### config.mk
export PLATFORM = asap7
export DESIGN_NAME = io_output_buffer
export DESIGN_NICKNAME = d
export VERILOG_FILES = /design/src/rtl/io_pkg.sv /design/src/rtl/io_fifo_mem.sv /design/src/rtl/io_output_buffer.sv
export SDC_FILE = /design/constraint.sdc
export NUM_CORES = 1
export LEC_CHECK = 0
export BUFFER_PORTS_ARGS = -buffer_cell BUFx2_ASAP7_75t_R
export CORE_AREA = 1.5 1.5 15.4 17
export CORNER = WC
export CTS_CLUSTER_SIZE = 40
export DETAILED_ROUTE_END_ITERATION = 8
export DIE_AREA = 0 0 16.9 18.5
export GPL_TIMING_DRIVEN = 0
export PLACE_DENSITY = 0.76
export SLEW_MARGIN = 20
export SYNTH_ARGS = -nofsm -noshare
export SYNTH_HDL_FRONTEND = slang
export SYNTH_SLANG_ARGS = --single-unit
### constraint.sdc
# times in ps, capacitances in fF
create_clock -name CLK -period 460 [get_ports CLK]
set_input_delay 46 -clock CLK [delete_from_list [all_inputs] [get_ports CLK]]
set_output_delay 46 -clock CLK [all_outputs]
set_load 3 [all_outputs]
### src/rtl/io_pkg.sv
// Shared I/O constants for the accumulator core
// and its output buffer.
package io_pkg;

  localparam int IO_DATA_W     = 16;
  localparam int IO_FIFO_DEPTH = 8;

endpackage

### src/rtl/io_fifo_mem.sv
// Register-array storage for the output FIFO:
// one write port, one asynchronous read port.
module io_fifo_mem
  import io_pkg::*;
#(
  parameter int DATA_W = IO_DATA_W,
  parameter int DEPTH  = IO_FIFO_DEPTH,
  localparam int AW    = $clog2(DEPTH)
) (
  input  logic              clk,
  input  logic              we,
  input  logic [AW-1:0]     waddr,
  input  logic [DATA_W-1:0] wdata,
  input  logic [AW-1:0]     raddr,
  output logic [DATA_W-1:0] rdata
);

  logic [DATA_W-1:0] mem_q [DEPTH];

  // Storage is qualified by the pointers, so it needs no reset.
  always_ff @(posedge clk) begin
    if (we) begin
      mem_q[waddr] <= wdata;
    end
  end

  assign rdata = mem_q[raddr];

endmodule

### src/rtl/io_output_buffer.sv
// First-word-fall-through FIFO between the core's
// IOOut port and a valid/ready output consumer.
module io_output_buffer
  import io_pkg::*;
#(
  parameter int DATA_W = IO_DATA_W,
  parameter int DEPTH  = IO_FIFO_DEPTH,
  localparam int CNT_W = $clog2(DEPTH) + 1
) (
  input  logic              CLK,
  input  logic              reset,
  input  logic              wr_en,
  input  logic [DATA_W-1:0] wr_data,
  output logic              out_valid,
  output logic [DATA_W-1:0] out_data,
  input  logic              out_ready,
  output logic              full,
  output logic              empty,
  output logic [CNT_W-1:0]  count,
  output logic              overflow,
  input  logic              clr_overflow,
  output logic [DATA_W-1:0] last_value
);

  localparam int AW = $clog2(DEPTH);

  logic [CNT_W-1:0]  wr_ptr_q, wr_ptr_d;
  logic [CNT_W-1:0]  rd_ptr_q, rd_ptr_d;
  logic              overflow_q, overflow_d;
  logic [DATA_W-1:0] last_value_q, last_value_d;
  logic              push, pop, drop;
  logic [DATA_W-1:0] rdata;

  // Extra pointer MSB tells full from empty.
  assign empty = (wr_ptr_q == rd_ptr_q);
  assign full  =
    (wr_ptr_q[CNT_W-1] != rd_ptr_q[CNT_W-1]) &&
    (wr_ptr_q[AW-1:0] == rd_ptr_q[AW-1:0]);
  assign count = wr_ptr_q - rd_ptr_q;

  assign out_valid = ~empty;
  assign pop  = out_valid & out_ready;
  assign push = wr_en & (~full | pop);
  assign drop = wr_en & full & ~pop;

  always_comb begin
    wr_ptr_d     = wr_ptr_q;
    rd_ptr_d     = rd_ptr_q;
    overflow_d   = overflow_q;
    last_value_d = last_value_q;
    if (push) wr_ptr_d = wr_ptr_q + CNT_W'(1);
    if (pop)  rd_ptr_d = rd_ptr_q + CNT_W'(1);
    if (clr_overflow) overflow_d = 1'b0;
    if (drop) overflow_d = 1'b1;
    if (wr_en) last_value_d = wr_data;
  end

  always_ff @(posedge CLK or negedge reset) begin
    if (!reset) begin
      wr_ptr_q     <= '0;
      rd_ptr_q     <= '0;
      overflow_q   <= 1'b0;
      last_value_q <= '0;
    end else begin
      wr_ptr_q     <= wr_ptr_d;
      rd_ptr_q     <= rd_ptr_d;
      overflow_q   <= overflow_d;
      last_value_q <= last_value_d;
    end
  end

  io_fifo_mem #(
    .DATA_W (DATA_W),
    .DEPTH  (DEPTH)
  ) u_mem (
    .clk   (CLK),
    .we    (push),
    .waddr (wr_ptr_q[AW-1:0]),
    .wdata (wr_data),
    .raddr (rd_ptr_q[AW-1:0]),
    .rdata (rdata)
  );

  assign out_data   = empty ? '0 : rdata;
  assign overflow   = overflow_q;
  assign last_value = last_value_q;

endmodule

==> flow_summary_export.csv, run 1 <==
group,metric,value,unit
run_status,status,"complete, but fails checks",
run_status,violations,"setup timing",
finish,stdcell_area,137.6,um^2
clocking,cts_num_sinks,153,
finish,nets,1089,
yosys,synth_warnings,1,
yosys,seq_area_frac_synth,42.20,%
worst_hold_path,min_path_cells,3,
die,ios,61,
power,power_frac_clock,15.8,%
setup_path,rrSetupSlack,-83,ps
setup_path,regToRegEndpoint,"u_mem.mem_q[2][8]",
placed_design,dp_hpwl,1.812,mm
worst_hold_path,hp-class,"primary input to flop",
clocking,clkTransAtPathRegs,23,ps
sta,tightestPinTransition,174.9,ps
clocking,cts_htree_levels,4,
drt,ant_nets,0,
placed_design,gp_congestion,0.5785,
setup_path,critPathLaunchType,"flop",
worst_hold_path,hold_start,"wr_data[1]",
clocking,clock_path_buffers,2,
global_route,first_global_vias,7372,
finish,synthToLayoutAreaGrowth,24.11,%
power,p_leak,1796,nW
sta,clock_skew,8.364,ps
finish,n_antenna_cell,0,
sta,timing.final.ws_setup,-116.9,ps
sta,period_share,125.4,%
drt,drt_iter0_markers,175,
die,die_width,16.90,um
sta,fmax,1733,MHz
clocking,cts_tree,"built",
clocking,numCtsBuffers,17,
yosys,synth-seq-cells,153,
global_route,overflow,0,
yosys,yosys.area.top_type,"DFFHQNx1",
yosys,synthCells,896,
power,ir_worst_vdd,4.824,mV
sta,finalSetupTns,-9321,ps
finish,layout_commonest_cell,"INVx1",
power,p_int,1.432,mW
drt,drt_wl_total,2.757,mm
power,fin_total_pwr,2.166,mW
setup_path,crit_type,"flop to output pin",
drt,via_per_inst,7.368,
global_route,grt_max_degree,26,
clocking,insertion_delay,126,ps
power,comb_power_share,53.7,%
finish,seq_area,46.80,um^2
setup_path,setup.worst_path.start,"rd_ptr_q[1]",
yosys,synth_compound_area_share,23.23,%
drt,drc_errors,0,
yosys,synth_area_leaders,"DFFHQNx1 34%, OR3x1 10%, OA21x2 8.9%",
yosys,ys.flop_type,"DFFHQNx1",
drt,dr.pass1.iters,4,
sta,fin_crit,576.9,ps
sta,slew-limit-headroom,45.33,%
yosys,synth_top_area_share,33.66,%
setup_path,reg2reg_depth,10,
yosys,synth_cell_type_count,29,
run,cap_violations,0,
die,die_h,18.50,um
yosys,synth_comb_area_leader,"compound AO/OA/AOI/OAI gates",
setup_path,end_kind,"output pin",
sta,setup_violations,121,
placed_design,pre_cts_ws,-61.69,ps
power,p_sw_share,33.83,%
worst_hold_path,holdPathEnd,"u_mem.mem_q[0][1]",
power,p_seq_share,30.6,%
yosys,synth_fa_ha_area_share,0.3681,%
sta,slew_violations,0,
yosys,async_reset_ff_share,16.34,%
global_route,grt_use_total,9.928,%
setup_path,crit_arrival,531,ps
yosys,yosys.area_share.simple,20.79,%
clocking,cts_root_buf,"BUFx4",
setup_path,crit_path_max_fanout,10,
placed_design,io_buffer_count,44,
placed_design,place_area,118.4,um^2
finish,multiInputGateArea,51.73,um^2
yosys,synthXorXnorAreaFrac,1.880,%
drt,dr_total_vias,8775,
yosys,synth.avg_cell_area,0.1238,um^2
finish,final_cell_mix,"136 x INVx1, 133 x OR3x1, 128 x DFFHQNx1, 118 x BUFx2, 97 x OA21x2",
finish,fillerInstances,1027,
power,p_sw,0.7328,mW
finish,final_layout_size_suffix_gt1_share,41.61,%
global_route,grt_pass1_wl,3.905,mm
setup_path,r2r-start,"rd_ptr_q[2]",
drt,wire_per_inst,2.315,um
die,rows,56,
die,core_area,209.8,um^2
power,powerDensity,15740,mW/mm^2
sta,hold_viol_final,0,
sta,rsz0062_at_grt,"true",
yosys,synth_area,110.9,um^2
die,initial_core_util,52.85,%
die,fp.dieArea,312.7,um^2
setup_path,crit_required,414,ps
## synth_stat cells, types with 4 or more instances
cell	instances
DFFASRHQNx1	25
BUFx2	67
AOI21x1	33
AND3x1	20
XOR2x2	4
XNOR2x2	9
OA21x2	97
NOR2x1	10
DFFHQNx1	128
BUFx3	11
AND2x2	18
BUFx6f	4
NAND2x1	66
OA211x2	64
INVx1	140
OR4x1	4
AO21x1	49
OR3x1	133
## per-stage QoR
step | utilization (%) | instances | hold slack [ps]
2_1_floorplan | - | 920 | 17.75
3_3_place_gp | 56.44 | 1076 | 60.36
3_5_place_dp | 56.44 | 1076 | 60.63
4_1_cts | 62.13 | 1154 | 0.1898
5_1_grt | 65.59 | 1191 | -1.177
6_report | 65.59 | 1191 | 3.271
## power by group through the flow
| stage | Clock [mW] | Sequential (mW) | Combinational [mW] |
|---|---|---|---|
| 2_1_floorplan | 0 | 0.664 | 0.803 |
| 3_3_place_gp | 0 | 0.671 | 0.970 |
| 3_5_place_dp | 0 | 0.673 | 0.975 |
| 4_1_cts | 0.340 | 0.662 | 1.07 |
| 5_1_grt | 0.351 | 0.670 | 1.20 |
| 6_report | 0.341 | 0.663 | 1.16 |
## worst max-delay path, stage by stage (launching register included)
cell,delay [ps]
DFFASRHQNx1,87
BUFx3,49
INVx2,32
BUFx2,52
OA211x2,65
OR3x1,54
AND3x1,30
BUFx3,32
## final cells by class
class,instances,share of cell area [%]
Sequential cell,153,34.00
Clock inverter,6,0.3602
Multi-Input combinational cell,518,37.58
Timing Repair Buffer,128,8.824
Buffer,82,7.203
Inverter,141,4.587
Clock buffer,26,4.269
Tap cell,112,2.373
Tie cell,25,0.7945
## registers in the layout (all words and copies together), names as in the netlist
name / cells
last_value: 16
overflow: 1
rd_ptr_q: 4
u_mem.mem_q: 128
wr_ptr_q: 4
## kinds of logic (layout without fill, tap and decap cells)
logic type | Yosys count | in the layout
compound gates | 245 | 245
xor+xnor | 13 | 13
fa+ha+maj | 2 | 2
buf+inv | 224 | 383
flops | 153 | 153
other cells | 1 | 25
simple gates | 258 | 258
## per-layer routing
metal  up-vias  GRT usage [%]  wire length, um
M1        3270              -                -
M6           0              0                0
M3         638          20.99             1448
M5           0          2.168               73
M7           -              0                0
M4          79          2.357              274
M2        4788          22.57              960
## worst max path at each step
stage / to / slack (ps) / cells after the start
final: out_data[7] / -117 / 7
after global routing: count[3] / -133 / 9
after CTS: count[3] / -121 / 9
after detailed placement: count[3] / -62 / 9
after global placement: count[3] / -60 / 9
after floorplan: count[3] / 1 / 8
## timing repair
action | CTS | global route
setup buffers | 12 | 28
endpoints found under the setup margin | 118 | 151
gates cloned | 2 | 7
pin swaps | 6 | 34
hold buffers | 33 | 3
resized for setup | 80 | 108
endpoints found under the hold margin | 68 | 4
Power figures use the tool's default switching activity.
==> run 2: changes to the inputs <==
--- a/config.mk
+++ b/config.mk
@@ -5,14 +5,14 @@
 export SDC_FILE = /design/constraint.sdc
 export NUM_CORES = 1
 export LEC_CHECK = 0
-export BUFFER_PORTS_ARGS = -buffer_cell BUFx2_ASAP7_75t_R
 export CORE_AREA = 1.5 1.5 15.4 17
 export CORNER = WC
 export CTS_CLUSTER_SIZE = 40
 export DETAILED_ROUTE_END_ITERATION = 8
 export DIE_AREA = 0 0 16.9 18.5
+export DONT_BUFFER_PORTS = 1
 export GPL_TIMING_DRIVEN = 0
-export PLACE_DENSITY = 0.76
+export PLACE_DENSITY = 0.73
 export SLEW_MARGIN = 20
 export SYNTH_ARGS = -nofsm -noshare
 export SYNTH_HDL_FRONTEND = slang
==> run 2 against run 1 <==
  * The run still ends with setup timing unresolved
  * Via count down 3.6%
  * Core utilization down 1.8 points
  * Sequential power about the same
  * Hold slack better by 0.62 ps
  * Critical path type unchanged
  * Largest power group unchanged
  * Highest routed layer unchanged
==> flow_summary_export.csv, run 2 (synthesized netlist as in run 1, its figures left out) <==
group,metric,value,unit
finish,regMostFlops,"u_mem.mem_q",
placed_design,place_area,115.2,um^2
placed_design,pre_cts_ws,-49.45,ps
power,p_seq_share,32.3,%
clocking,cts_htree_levels,4,
finish,stdcell_area,133.8,um^2
drt,dr.pass1.iters,4,
finish,nets,1050,
power,p_int,1.325,mW
run_status,status,"complete, but fails checks",
die,initial_core_util,52.85,%
clocking,numCtsBuffers,17,
drt,wire_per_inst,2.378,um
finish,largest_reg_flops,128,
die,die_h,18.50,um
sta,fin_crit,558.6,ps
finish,layout_commonest_cell,"INVx1",
power,p_sw,0.7210,mW
setup_path,crit_path_max_fanout,10,
sta,rsz0062_at_grt,"true",
power,powerDensity,15310,mW/mm^2
sta,fmax,1790,MHz
power,p_leak,1733,nW
die,rows,56,
setup_path,r2r-start,"rd_ptr_q[0]",
clocking,clock_path_buffers,2,
drt,ant_nets,0,
placed_design,gp_congestion,0.5595,
clocking,insertion_delay,126,ps
setup_path,end_kind,"output pin",
die,fp.dieArea,312.7,um^2
sta,slew_violations,0,
finish,final_layout_size_suffix_gt1_share,41.06,%
drt,drt_wl_total,2.740,mm
finish,fillerInstances,1038,
die,core_area,209.8,um^2
clocking,clkTransAtPathRegs,25,ps
setup_path,crit_type,"flop to output pin",
global_route,grt_max_degree,26,
clocking,cts_tree,"built",
global_route,first_global_vias,7180,
setup_path,critPathLaunchType,"flop",
clocking,cts_root_buf,"BUFx4",
run_status,violations,"setup timing",
run,cap_violations,0,
clocking,cts_num_sinks,153,
sta,period_share,121.4,%
finish,post-route-util,63.75,%
setup_path,path_cells,"BUFx3 > BUFx6f > BUFx4f > NAND2x1 > OA211x2 > OR3x1 > AND3x4",
sta,clock_skew,8.913,ps
setup_path,max_stage_delay,82,ps
global_route,grt_pass1_wl,3.927,mm
sta,tightestPinTransition,170.7,ps
die,die_width,16.90,um
power,fin_total_pwr,2.048,mW
placed_design,io_buffer_count,0,
power,p_sw_share,35.21,%
worst_hold_path,hp-class,"primary input to flop",
setup_path,critical_path.slowest_cell,"DFFASRHQNx1",
finish,final_cell_mix,"136 x INVx1, 132 x OR3x1, 128 x DFFHQNx1, 97 x OA21x2, 92 x BUFx2",
finish,n_antenna_cell,0,
drt,drt_iter0_markers,211,
setup_path,crit_arrival,513,ps
finish,synthToLayoutAreaGrowth,20.63,%
power,comb_power_share,52.7,%
sta,holdWs,3.891,ps
setup_path,setup.worst_path.start,"rd_ptr_q[0]",
placed_design,dp_hpwl,1.831,mm
sta,timing.final.ws_setup,-98.59,ps
sta,slew-limit-headroom,46.67,%
worst_hold_path,hold_start,"wr_data[14]",
power,power_frac_clock,14.9,%
global_route,overflow,0,
global_route,grt_use_total,10.11,%
sta,hold_viol_final,0,
drt,dr_total_vias,8458,
drt,via_per_inst,7.342,
power,ir_worst_vdd,4.244,mV
drt,drc_errors,0,
setup_path,crit_required,414,ps
die,ios,61,
sta,setup_violations,119,
## run 2: cell types whose count changed in the layout (fill, tap and decap cells not counted), sizes merged
| cell | previous run | this run |
|---|---|---|
| BUF | 236 | 192 |
| INV | 147 | 152 |
## run 2: through the flow
stage                     std cells  setup TNS [ps]
after floorplan                 920               0
after global placement         1032           -3438
after detailed placement       1032           -3612
after CTS                      1115           -1784
after global routing           1152           -4489
final                          1152           -3922
## run 2: area by class of cell
type                            instances  area, um^2  share of cell area, %
Inverter                              141       6.342                  4.741
Tap cell                              112       3.266                  2.441
Tie cell                               25       1.094                 0.8174
Multi-Input combinational cell        518       52.18                  39.01
Timing Repair Buffer                   88       8.806                  6.583
Clock buffer                           21       4.593                  3.433
Sequential cell                       153       46.80                  34.99
Clock inverter                         11       1.006                 0.7520
Buffer                                 83       9.681                  7.237
## run 2: metal layers
metal / routed length (um) / global-route usage, % / vias to the layer above
M1: - / - / 3192
M3: 1447 / 21.77 / 542
M6: 0 / 0 / 0
M2: 951 / 22.81 / 4643
M4: 269 / 2.307 / 81
M5: 71 / 1.988 / 0
M7: 0 / 0 / -
## run 2: repair_timing
action,CTS,global route
cloned,3,12
resized for setup,99,83
setup endpoints to repair,120,106
hold endpoints to repair,69,2
hold buffers,36,2
setup buffers,12,23
pin swaps,8,74
## run 2: power groups by stage
stage / combinational [mW] / clock [mW] / sequential [mW]
6_report: 1.08 / 0.306 / 0.662
5_1_grt: 1.12 / 0.315 / 0.669
4_1_cts: 1.01 / 0.305 / 0.662
3_5_place_dp: 0.911 / 0 / 0.674
3_3_place_gp: 0.906 / 0 / 0.672
2_1_floorplan: 0.803 / 0 / 0.664
## run 2: path summary, 6_finish.rpt
check | to | slack [ps] | depth (start not counted)
setup / recovery | out_data[6] | -99 | 7
hold / removal | u_mem.mem_q[0][14] | 4 | 3
setup reg to reg | u_mem.mem_q[5][12] | -33 | 10
hold reg to reg | overflow | 84 | 1
max in group asynchronous | last_value[8] | 393 | 4
min in group asynchronous | last_value[0] | 14 | 4
## run 2: worst max-delay path: cells and delay by family (launching register included)
kind / cells / cell delay (ps)
AOI/OAI and AO/OA: 1 / 58
buffers and inverters: 3 / 118
and+or+nand+nor: 3 / 125
DFF: 1 / 82
==> run 3: changes to the inputs <==
--- a/config.mk
+++ b/config.mk
@@ -5,14 +5,15 @@
 export SDC_FILE = /design/constraint.sdc
 export NUM_CORES = 1
 export LEC_CHECK = 0
-export CORE_AREA = 1.5 1.5 15.4 17
+export CORE_AREA = 1.5 1.5 16.1 16.3
 export CORNER = WC
 export CTS_CLUSTER_SIZE = 40
 export DETAILED_ROUTE_END_ITERATION = 8
-export DIE_AREA = 0 0 16.9 18.5
+export DIE_AREA = 0 0 17.6 17.8
 export DONT_BUFFER_PORTS = 1
 export GPL_TIMING_DRIVEN = 0
 export PLACE_DENSITY = 0.73
+export RECOVER_POWER = 25
 export SLEW_MARGIN = 20
 export SYNTH_ARGS = -nofsm -noshare
 export SYNTH_HDL_FRONTEND = slang
==> run 3 against run 2 <==
  * The flow still finishes with violations (setup timing)
  * Design area increased by 2.4%
  * Core utilization increased by 0.68 points
  * Count of clock-buffer cells in the layout down 4
  * Combinational power barely moved
  * Clock power is 8.2% lower
  * Hold slack worse by 0.85 ps
  * Routed wire length grew 5.0%
  * Largest cell class unchanged
  * Largest power group unchanged
==> flow_summary_export.csv, run 3 (synthesized netlist as in run 1, its figures left out) <==
group,metric,value,unit
finish,fillerInstances,976,
die,fp.dieArea,313.3,um^2
drt,dr_wl_m3,1.476,mm
sta,holdWs,3.045,ps
clocking,cts_tree,"built",
drt,wl_m2,983,um
sta,slew-limit-headroom,47.18,%
sta,rsz0062_at_grt,"true",
setup_path,rrSetupSlack,-30,ps
drt,top_layer_used,"M5",
placed_design,dp_hpwl,1.813,mm
setup_path,crit_arrival,515,ps
global_route,first_global_vias,7458,
drt,dr.pass1.iters,4,
drt,drt_wl_total,2.877,mm
power,ir_worst_vdd,4.432,mV
run_status,violations,"setup timing",
clocking,numCtsBuffers,17,
run_status,status,"complete, but fails checks",
global_route,grt_pass1_wl,4.141,mm
placed_design,io_buffer_count,0,
finish,nets,1059,
sta,timing.final.ws_setup,-100.5,ps
finish,largest_reg_flops,128,
global_route,grt_use_total,10.66,%
setup_path,crit_required,414,ps
sta,fin_crit,560.5,ps
run,cap_violations,0,
sta,hold_viol_final,0,
drt,drt_iter0_markers,267,
clocking,insertion_delay,127,ps
die,ios,61,
setup_path,crit_type,"flop to output pin",
finish,final_layout_size_suffix_gt1_share,41.56,%
clocking,clkTransAtPathRegs,26,ps
worst_hold_path,hp-class,"primary input to flop",
sta,slew_violations,0,
finish,stdcell_area,137.0,um^2
finish,n_antenna_cell,0,
sta,fmax,1784,MHz
drt,dr_total_vias,8684,
die,die_width,17.60,um
power,powerDensity,14960,mW/mm^2
finish,synthToLayoutAreaGrowth,23.51,%
sta,clock_skew,8.221,ps
drt,wl_m4,307,um
die,rows,54,
drt,via_per_inst,7.506,
setup_path,critPathLaunchType,"flop",
setup_path,end_kind,"output pin",
finish,final_cell_mix,"135 x INVx1, 133 x OR3x1, 128 x DFFHQNx1, 97 x BUFx2, 97 x OA21x2",
power,p_leak,1852,nW
finish,post-route-util,64.43,%
die,core_area,212.6,um^2
finish,regMostFlops,"u_mem.mem_q",
die,die_h,17.80,um
sta,setup_violations,118,
placed_design,place_area,115.1,um^2
die,initial_core_util,52.17,%
clocking,clock_path_buffers,2,
clocking,cts_num_sinks,153,
drt,drc_errors,0,
global_route,overflow,0,
sta,period_share,121.9,%
setup_path,crit_path_max_fanout,10,
sta,tightestPinTransition,169.0,ps
clocking,cts_htree_levels,4,
clocking,cts_root_buf,"BUFx4",
placed_design,pre_cts_ws,-50.97,ps
finish,layout_commonest_cell,"INVx1",
drt,wire_per_inst,2.487,um
sta,finalSetupTns,-3681,ps
drt,ant_nets,0,
placed_design,gp_congestion,0.5607,
global_route,grt_max_degree,26,
==> run 3: cell types whose count changed in the layout (fill, tap and decap cells not counted), sizes merged <==
cell	change
CKINVDC	+6
INV	-2
BUF	+5
==> run 3: metal layers <==
layer  up-vias  track usage, %
M5           0           2.983
M4         103           2.659
M3         678           22.06
M7           -               0
M2        4693           24.14
M6           0               0
M1        3210               -
==> run 3: metrics by stage <==
stage / std cells / power (mW)
after floorplan: 920 / 1.466
after global placement: 1028 / 1.577
after detailed placement: 1028 / 1.584
after CTS: 1135 / 1.990
after global routing: 1157 / 2.104
final: 1157 / 2.049
==> run 3: cell type report <==
type | instances | area, um^2 | share of cell area, %
Tap cell | 108 | 3.149 | 2.299
Tie cell | 25 | 1.094 | 0.7984
Clock inverter | 15 | 2.887 | 2.108
Multi-Input combinational cell | 518 | 52.17 | 38.09
Timing Repair Buffer | 99 | 11.68 | 8.527
Sequential cell | 153 | 46.80 | 34.17
Inverter | 141 | 6.342 | 4.631
Clock buffer | 17 | 3.368 | 2.459
Buffer | 81 | 9.477 | 6.919
==> run 3: path summary, 6_finish.rpt <==
path,startpoint,endpoint,cells after the start
worst max register to register,rd_ptr_q[2],u_mem.mem_q[4][14],10
worst min-delay path,out_ready,u_mem.mem_q[0][2],4
max in group asynchronous,reset,last_value[13],4
worst max-delay path,rd_ptr_q[1],out_data[6],6
worst min register to register,overflow,overflow,1
min in group asynchronous,reset,last_value[1],4
==> run 3: worst max-delay path, stage by stage, from the launching register on <==
cell and delay [ps]:
DFFASRHQNx1 81, BUFx3 46, INVx2 30, BUFx2 55, OA211x2 70, OR3x1 56, AND3x4 46
==> run 3: report_power, final <==
group          switching [mW]  internal, mW  leakage (nW)
Clock                   0.143         0.138          97.4
Sequential             0.0859         0.577           467
Combinational           0.518         0.585          1290
==> run 3: timing repair <==
action | 4_1_cts | 5_1_grt
setup endpoints to repair | 135 | 138
resized for setup | 161 | 53
cloned | 11 | 8
hold buffers | 36 | 7
pin swaps | 72 | 42
setup buffers | 28 | 11
endpoints found under the hold margin | 72 | 9
